### src/rtl/conv_pkg.sv
// Shared definitions for the sliding-window address generator.
//   - state_t   : scan FSM states
//   - K_DEF, ADDR_WIDTH_DEF, IDX_W : default window side, address width and
//                 window-index width
//   - port_lsb  : bit offset of read port p inside the flattened address bus
package conv_pkg;

    typedef enum logic [1:0] {
        IDLE,
        RUN,
        DRAIN
    } state_t;

    localparam int K_DEF          = 5;
    localparam int ADDR_WIDTH_DEF = 32;
    localparam int IDX_W          = 16;

    function automatic int port_lsb(input int p, input int aw);
        return p * aw;
    endfunction

endpackage

### src/rtl/win_addr_calc.sv
// Combinational K*K window address calculator.
//   base : word address of map pixel (0,0)
//   row  : output-row index of the window
//   col  : output-column index of the window
//   addr : K*K flattened addresses; port p = i*K+j at [port_lsb(p)+:ADDR_WIDTH]
// addr(i,j) = base + (row*STRIDE+i)*IMG_W + col*STRIDE + j  (mod 2^ADDR_WIDTH)
module win_addr_calc
    import conv_pkg::*;
#(
    parameter int IMG_W      = 32,
    parameter int K          = K_DEF,
    parameter int STRIDE     = 1,
    parameter int ADDR_WIDTH = ADDR_WIDTH_DEF
) (
    input  logic [ADDR_WIDTH-1:0]       base,
    input  logic [IDX_W-1:0]            row,
    input  logic [IDX_W-1:0]            col,
    output logic [K*K*ADDR_WIDTH-1:0]   addr
);

    // Top-left pixel of the window; every port is a constant offset from it.
    logic [ADDR_WIDTH-1:0] top_left;

    assign top_left = base
                    + ADDR_WIDTH'(row) * ADDR_WIDTH'(STRIDE * IMG_W)
                    + ADDR_WIDTH'(col) * ADDR_WIDTH'(STRIDE);

    for (genvar i = 0; i < K; i++) begin : g_row
        for (genvar j = 0; j < K; j++) begin : g_col
            localparam int LSB = port_lsb(i * K + j, ADDR_WIDTH);
            assign addr[LSB +: ADDR_WIDTH] = top_left + ADDR_WIDTH'(i * IMG_W + j);
        end
    end

endmodule

### src/rtl/conv_win_addr_gen.sv
// Sliding-window read-address generator for the K*K-port feature-map buffer.
// Scans a KxK window row-major over an IMG_W x IMG_H map, one window per
// accepted beat, and tracks the buffer's one-cycle read latency so that
// data_valid lines up with the buffer's read data.
//
// Ports:
//   clk, rst      clock, asynchronous active-high reset
//   start         pulse to begin a full-map scan (ignored unless idle)
//   base_addr     word address of pixel (0,0), latched on accepted start
//   rd_addr_NP    K*K read addresses, port p=i*K+j at [(p+1)*AW-1 : p*AW]
//   data_valid    buffer data this cycle belongs to (win_row, win_col)
//   out_ready     consumer accepts the current window
//   win_row/col   window index in the data stage
//   last          high with data_valid on the final window
//   busy          scan in progress
//   done          one-cycle pulse after the final window is accepted
//   err_oob       (only with CONV_ADDR_BOUND_CHK_EN) sticky flag, set when an
//                 issued address is >= DEPTH; cleared by reset/accepted start
module conv_win_addr_gen
    import conv_pkg::*;
#(
    parameter int IMG_W      = 32,
    parameter int IMG_H      = 32,
    parameter int K          = K_DEF,
    parameter int STRIDE     = 1,
    parameter int ADDR_WIDTH = ADDR_WIDTH_DEF,
    parameter int DEPTH      = 1024
) (
    input  logic                      clk,
    input  logic                      rst,
    input  logic                      start,
    input  logic [ADDR_WIDTH-1:0]     base_addr,
    output logic [K*K*ADDR_WIDTH-1:0] rd_addr_NP,
    output logic                      data_valid,
    input  logic                      out_ready,
    output logic [IDX_W-1:0]          win_row,
    output logic [IDX_W-1:0]          win_col,
    output logic                      last,
    output logic                      busy,
    output logic                      done
`ifdef CONV_ADDR_BOUND_CHK_EN
    ,
    output logic                      err_oob
`endif
);

    localparam int OUT_W = (IMG_W - K) / STRIDE + 1;
    localparam int OUT_H = (IMG_H - K) / STRIDE + 1;
    localparam logic [IDX_W-1:0] LAST_C = IDX_W'(OUT_W - 1);
    localparam logic [IDX_W-1:0] LAST_R = IDX_W'(OUT_H - 1);

    state_t                state;
    logic [IDX_W-1:0]      cur_r, cur_c;
    logic [IDX_W-1:0]      nxt_r, nxt_c;
    logic [IDX_W-1:0]      sel_r, sel_c;
    logic [ADDR_WIDTH-1:0] base;
    logic                  adv;
    logic                  nxt_is_last;

    // A window moves into the data stage whenever the stage is empty or its
    // current occupant is being accepted.
    assign adv         = (state == RUN) && (!data_valid || out_ready);
    assign nxt_is_last = (nxt_r == LAST_R) && (nxt_c == LAST_C);

    // Present the next window while advancing, otherwise re-read the current
    // one so the buffer output stays stable under backpressure.
    assign sel_r = adv ? nxt_r : cur_r;
    assign sel_c = adv ? nxt_c : cur_c;

    assign win_row = cur_r;
    assign win_col = cur_c;

    win_addr_calc #(
        .IMG_W      (IMG_W),
        .K          (K),
        .STRIDE     (STRIDE),
        .ADDR_WIDTH (ADDR_WIDTH)
    ) u_calc (
        .base (base),
        .row  (sel_r),
        .col  (sel_c),
        .addr (rd_addr_NP)
    );

    always_ff @(posedge clk or posedge rst) begin
        if (rst) begin
            state      <= IDLE;
            cur_r      <= '0;
            cur_c      <= '0;
            nxt_r      <= '0;
            nxt_c      <= '0;
            base       <= '0;
            data_valid <= 1'b0;
            last       <= 1'b0;
            busy       <= 1'b0;
            done       <= 1'b0;
        end else begin
            done <= 1'b0;
            unique case (state)
                IDLE: begin
                    if (start) begin
                        base       <= base_addr;
                        nxt_r      <= '0;
                        nxt_c      <= '0;
                        data_valid <= 1'b0;
                        busy       <= 1'b1;
                        state      <= RUN;
                    end
                end
                RUN: begin
                    if (adv) begin
                        cur_r      <= nxt_r;
                        cur_c      <= nxt_c;
                        data_valid <= 1'b1;
                        last       <= nxt_is_last;
                        if (nxt_is_last) begin
                            state <= DRAIN;
                        end else if (nxt_c == LAST_C) begin
                            nxt_c <= '0;
                            nxt_r <= nxt_r + 1'b1;
                        end else begin
                            nxt_c <= nxt_c + 1'b1;
                        end
                    end
                end
                DRAIN: begin
                    if (out_ready) begin
                        data_valid <= 1'b0;
                        last       <= 1'b0;
                        busy       <= 1'b0;
                        done       <= 1'b1;
                        state      <= IDLE;
                    end
                end
                default: state <= IDLE;
            endcase
        end
    end

`ifdef CONV_ADDR_BOUND_CHK_EN
    logic any_oob;

    always_comb begin
        any_oob = 1'b0;
        for (int p = 0; p < K * K; p++) begin
            if (rd_addr_NP[port_lsb(p, ADDR_WIDTH) +: ADDR_WIDTH] >= ADDR_WIDTH'(DEPTH))
                any_oob = 1'b1;
        end
    end

    // Only addresses actually issued (adv high) count; stalled re-reads of an
    // already-issued window would flag the same thing again.
    always_ff @(posedge clk or posedge rst) begin
        if (rst)
            err_oob <= 1'b0;
        else if (state == IDLE && start)
            err_oob <= 1'b0;
        else if (adv && any_oob)
            err_oob <= 1'b1;
    end
`endif

endmodule

### config.mk
export PLATFORM = asap7
export DESIGN_NAME = conv_win_addr_gen
export DESIGN_NICKNAME = d
export VERILOG_FILES = /design/src/rtl/conv_pkg.sv /design/src/rtl/win_addr_calc.sv /design/src/rtl/conv_win_addr_gen.sv
export SDC_FILE = /design/constraint.sdc
export NUM_CORES = 1
export LEC_CHECK = 0
export ABC_AREA = 1
export BUFFER_PORTS_ARGS = -buffer_cell BUFx4_ASAP7_75t_R
export CAP_MARGIN = 5
export CORE_MARGIN = 1.2
export CORE_UTILIZATION = 38
export CORNER = WC
export CTS_CLUSTER_DIAMETER = 40
export DETAILED_ROUTE_END_ITERATION = 8
export PLACE_DENSITY = 0.63
export SYNTH_ARGS = -nofsm -noshare
export SYNTH_HDL_FRONTEND = slang
export SYNTH_SLANG_ARGS = --single-unit
### constraint.sdc
# times in ps, capacitances in fF
create_clock -name clk -period 4740 [get_ports clk]
set_input_delay 1422 -clock clk [delete_from_list [all_inputs] [get_ports clk]]
set_output_delay 1422 -clock clk [all_outputs]
set_load 1 [all_outputs]
==> results.json <==
{
  "drt_iter0_markers": 489,
  "yosysMostFrequentCell": "XOR2x2",
  "wl_per_cell_um": 3.66,
  "design_area_um2": 406,
  "dieArea_um2": 986,
  "maxSlewViolCount": 0,
  "synth-main-ff-cell": "DFFASRHQNx1",
  "n_antenna_cell": 0,
  "fin_tns_setup_ps": 0,
  "rsz0062_at_grt": "false",
  "h-tree-depth": 3,
  "period_needed_ps": 4380,
  "clkSlewWorstSetupHoldPaths_ps": 30,
  "outcome": "finished clean",
  "row_count": 106,
  "grt.total_usage": 0.163,
  "hold_path_class": "flop to flop",
  "grt_max_degree": 65,
  "use_m3": 0.323,
  "finalSetupViolCount": 0,
  "drt_first_pass_iters": 4,
  "io_pins": 872,
  "synth_area_um2": 320,
  "synth_top_area_frac": 0.248,
  "async_flop_share": 1.00,
  "post_drt_via_cell_ratio": 7.51,
  "place_congestion": 0.660,
  "p_per_area_nw_per_um2": 1890,
  "max-slew-margin-rel": 0.155,
  "use_m2": 0.342,
  "tritoncts": "built",
  "ir_drop_uv": 893,
  "postCtsSetupBuffers": 0,
  "netlist_top_cells_count": "XOR2x2, NOR2x1, INVx1",
  "grt_pass1_vias": 24018,
  "dpl.hpwl_um": 11900,
  "cts_buffers": 9,
  "areaGrowthSynthToFinish_pct": 27.1,
  "required_ps": 3318,
  "root_buffer": "BUFx8",
  "grt_most_used_layer": "M2",
  "use_m4": 0.0811,
  "ys_seq_area_frac": 0.121,
  "drc": 0,
  "post-route-period-util": 0.924,
  "synth.area.top_cells": "XOR2x2, DFFASRHQNx1, NOR2x1",
  "cts_buffer_depth": 2,
  "worstSetupPathType": "input pin to output pin",
  "worst_pin_slew_ps": 270,
  "portBuffers": 871,
  "synth_top_cell_by_area": "XOR2x2",
  "die_h_um": 31.4,
  "maxCapViolations": 0,
  "synth_warnings": 1,
  "initial_utilization": 0.386,
  "p_leak_nw": 4640,
  "post_cts_resized": 0,
  "syn_inst": 2804,
  "crit_fanout": 39,
  "nets": 3612,
  "cts_sinks": 102,
  "fin_worst_skew_ps": 6.05,
  "hold_viol_final": 0,
  "clk_latency_ps": 84,
  "placed_cell_area_um2": 404,
  "fin_util": 0.490,
  "startpoint_type": "input pin",
  "cts_hold_buffers": 0,
  "end_kind": "output pin",
  "synth_seq_cells": 102,
  "timing.fmax_mhz": 228,
  "total_power_mw": 0.766,
  "ys_types": 40,
  "ant_nets": 0,
  "drt_wl_total_um": 14100,
  "syn_avg_cell_area_um2": 0.114,
  "overflow": 0,
  "drive_gt1_frac": 0.468,
  "arrival_ps": 2958,
  "core_area_um2": 828,
  "die_w_um": 31.4,
  "grt_pass1_wl_um": 18800,
  "via_count": 28812
}
## stage by stage
stage / instances / hold WS, ps / setup WS [ps]
after global routing: 3835 / 91.2 / 302
after global placement: 3819 / 86.1 / 393
after detailed placement: 3819 / 86.3 / 388
after CTS: 3835 / 87.2 / 386
final: 3835 / 86.6 / 360
after floorplan: 2905 / 79.9 / 811
## kinds of logic after synthesis
logic type	Yosys count	share of synthesized area
simple gates	1166	0.377
buf+inv	631	0.114
flops	102	0.121
compound gates	392	0.130
other cells	1	0.000137
fa+ha+maj	13	0.00808
xor+xnor	499	0.250
## sequential cells by signal, summed over array words and instances, names as in the netlist
name        count
base           32
busy            1
data_valid      1
done            1
last            1
nxt_c          16
nxt_r          16
state           2
win_col        16
win_row        16
## path summary, 6_finish.rpt
path	from	end	depth (start not counted)	slack (ps)
setup / recovery	out_ready	rd_addr_NP[788]	25	360
hold reg to reg	busy$_DFFE_PP0P_	busy$_DFFE_PP0P_	1	87
max in group asynchronous	rst	base[4]$_DFFE_PP0P_	3	3130
setup reg to reg	data_valid$_DFFE_PP0P_	nxt_r[6]$_DFFE_PP0P_	12	3898
hold / removal	busy$_DFFE_PP0P_	busy$_DFFE_PP0P_	1	87
min in group asynchronous	rst	base[18]$_DFFE_PP0P_	2	1396
## layout by cell type (no fill, tap or decap), drive strengths merged
master       n
BUF        914
XOR2       494
NOR2       392
INV        381
NAND2      333
AO21       138
NAND3      137
OAI21      130
AND2       114
AND3       111
DFFASRHQN  102
TIEHI      102
AOI21       95
NOR3        41
OA21        25
FA          12
AND4        11
AND5         8
OR3          7
OR2          7
XNOR2        5
OR4          4
OA211        2
OR5          1
AO221        1
MAJ          1
AOI211       1
## per-layer routing
layer	wire length, um	share of wire
M6	2	0.00014
M5	800	0.057
M7	20	0.0014
M3	6460	0.46
M4	1940	0.14
M2	4830	0.34
## area by class of cell
type | instances | area [um2]
fillers | 4725 | 422
clock inverters | 7 | 0.802
repair buffers | 905 | 91.5
clock buffers | 9 | 1.57
flip-flops and latches | 102 | 38.7
well taps | 266 | 7.76
multi-input cells | 2070 | 244
inverters | 374 | 16.9
tie cells | 102 | 4.46
## worst max-delay path, stage by stage
cell	delay (ps)
BUFx4	39
NOR2x2	69
NOR2x2	128
BUFx5	113
NOR2x1	32
AO21x1	38
FAx1	107
XOR2x2	68
AO21x1	45
INVx1	19
NAND2x1	20
INVx1	20
OAI21x1	25
NAND3x1	54
NAND2x1	42
XOR2x2	119
NOR2x1	88
NAND2x1	126
NOR2x1	48
BUFx2	103
NAND2x1	62
NOR2x1	39
NAND2x1	28
OAI21x1	23
BUFx4	43
## power breakdown
part	switching [mW]	total [mW]	internal (mW)
Combinational	0.344	0.725	0.377
Clock	0.00805	0.0140	0.00594
Sequential	0.00518	0.0266	0.0212
(Power assumes the default switching activity.)
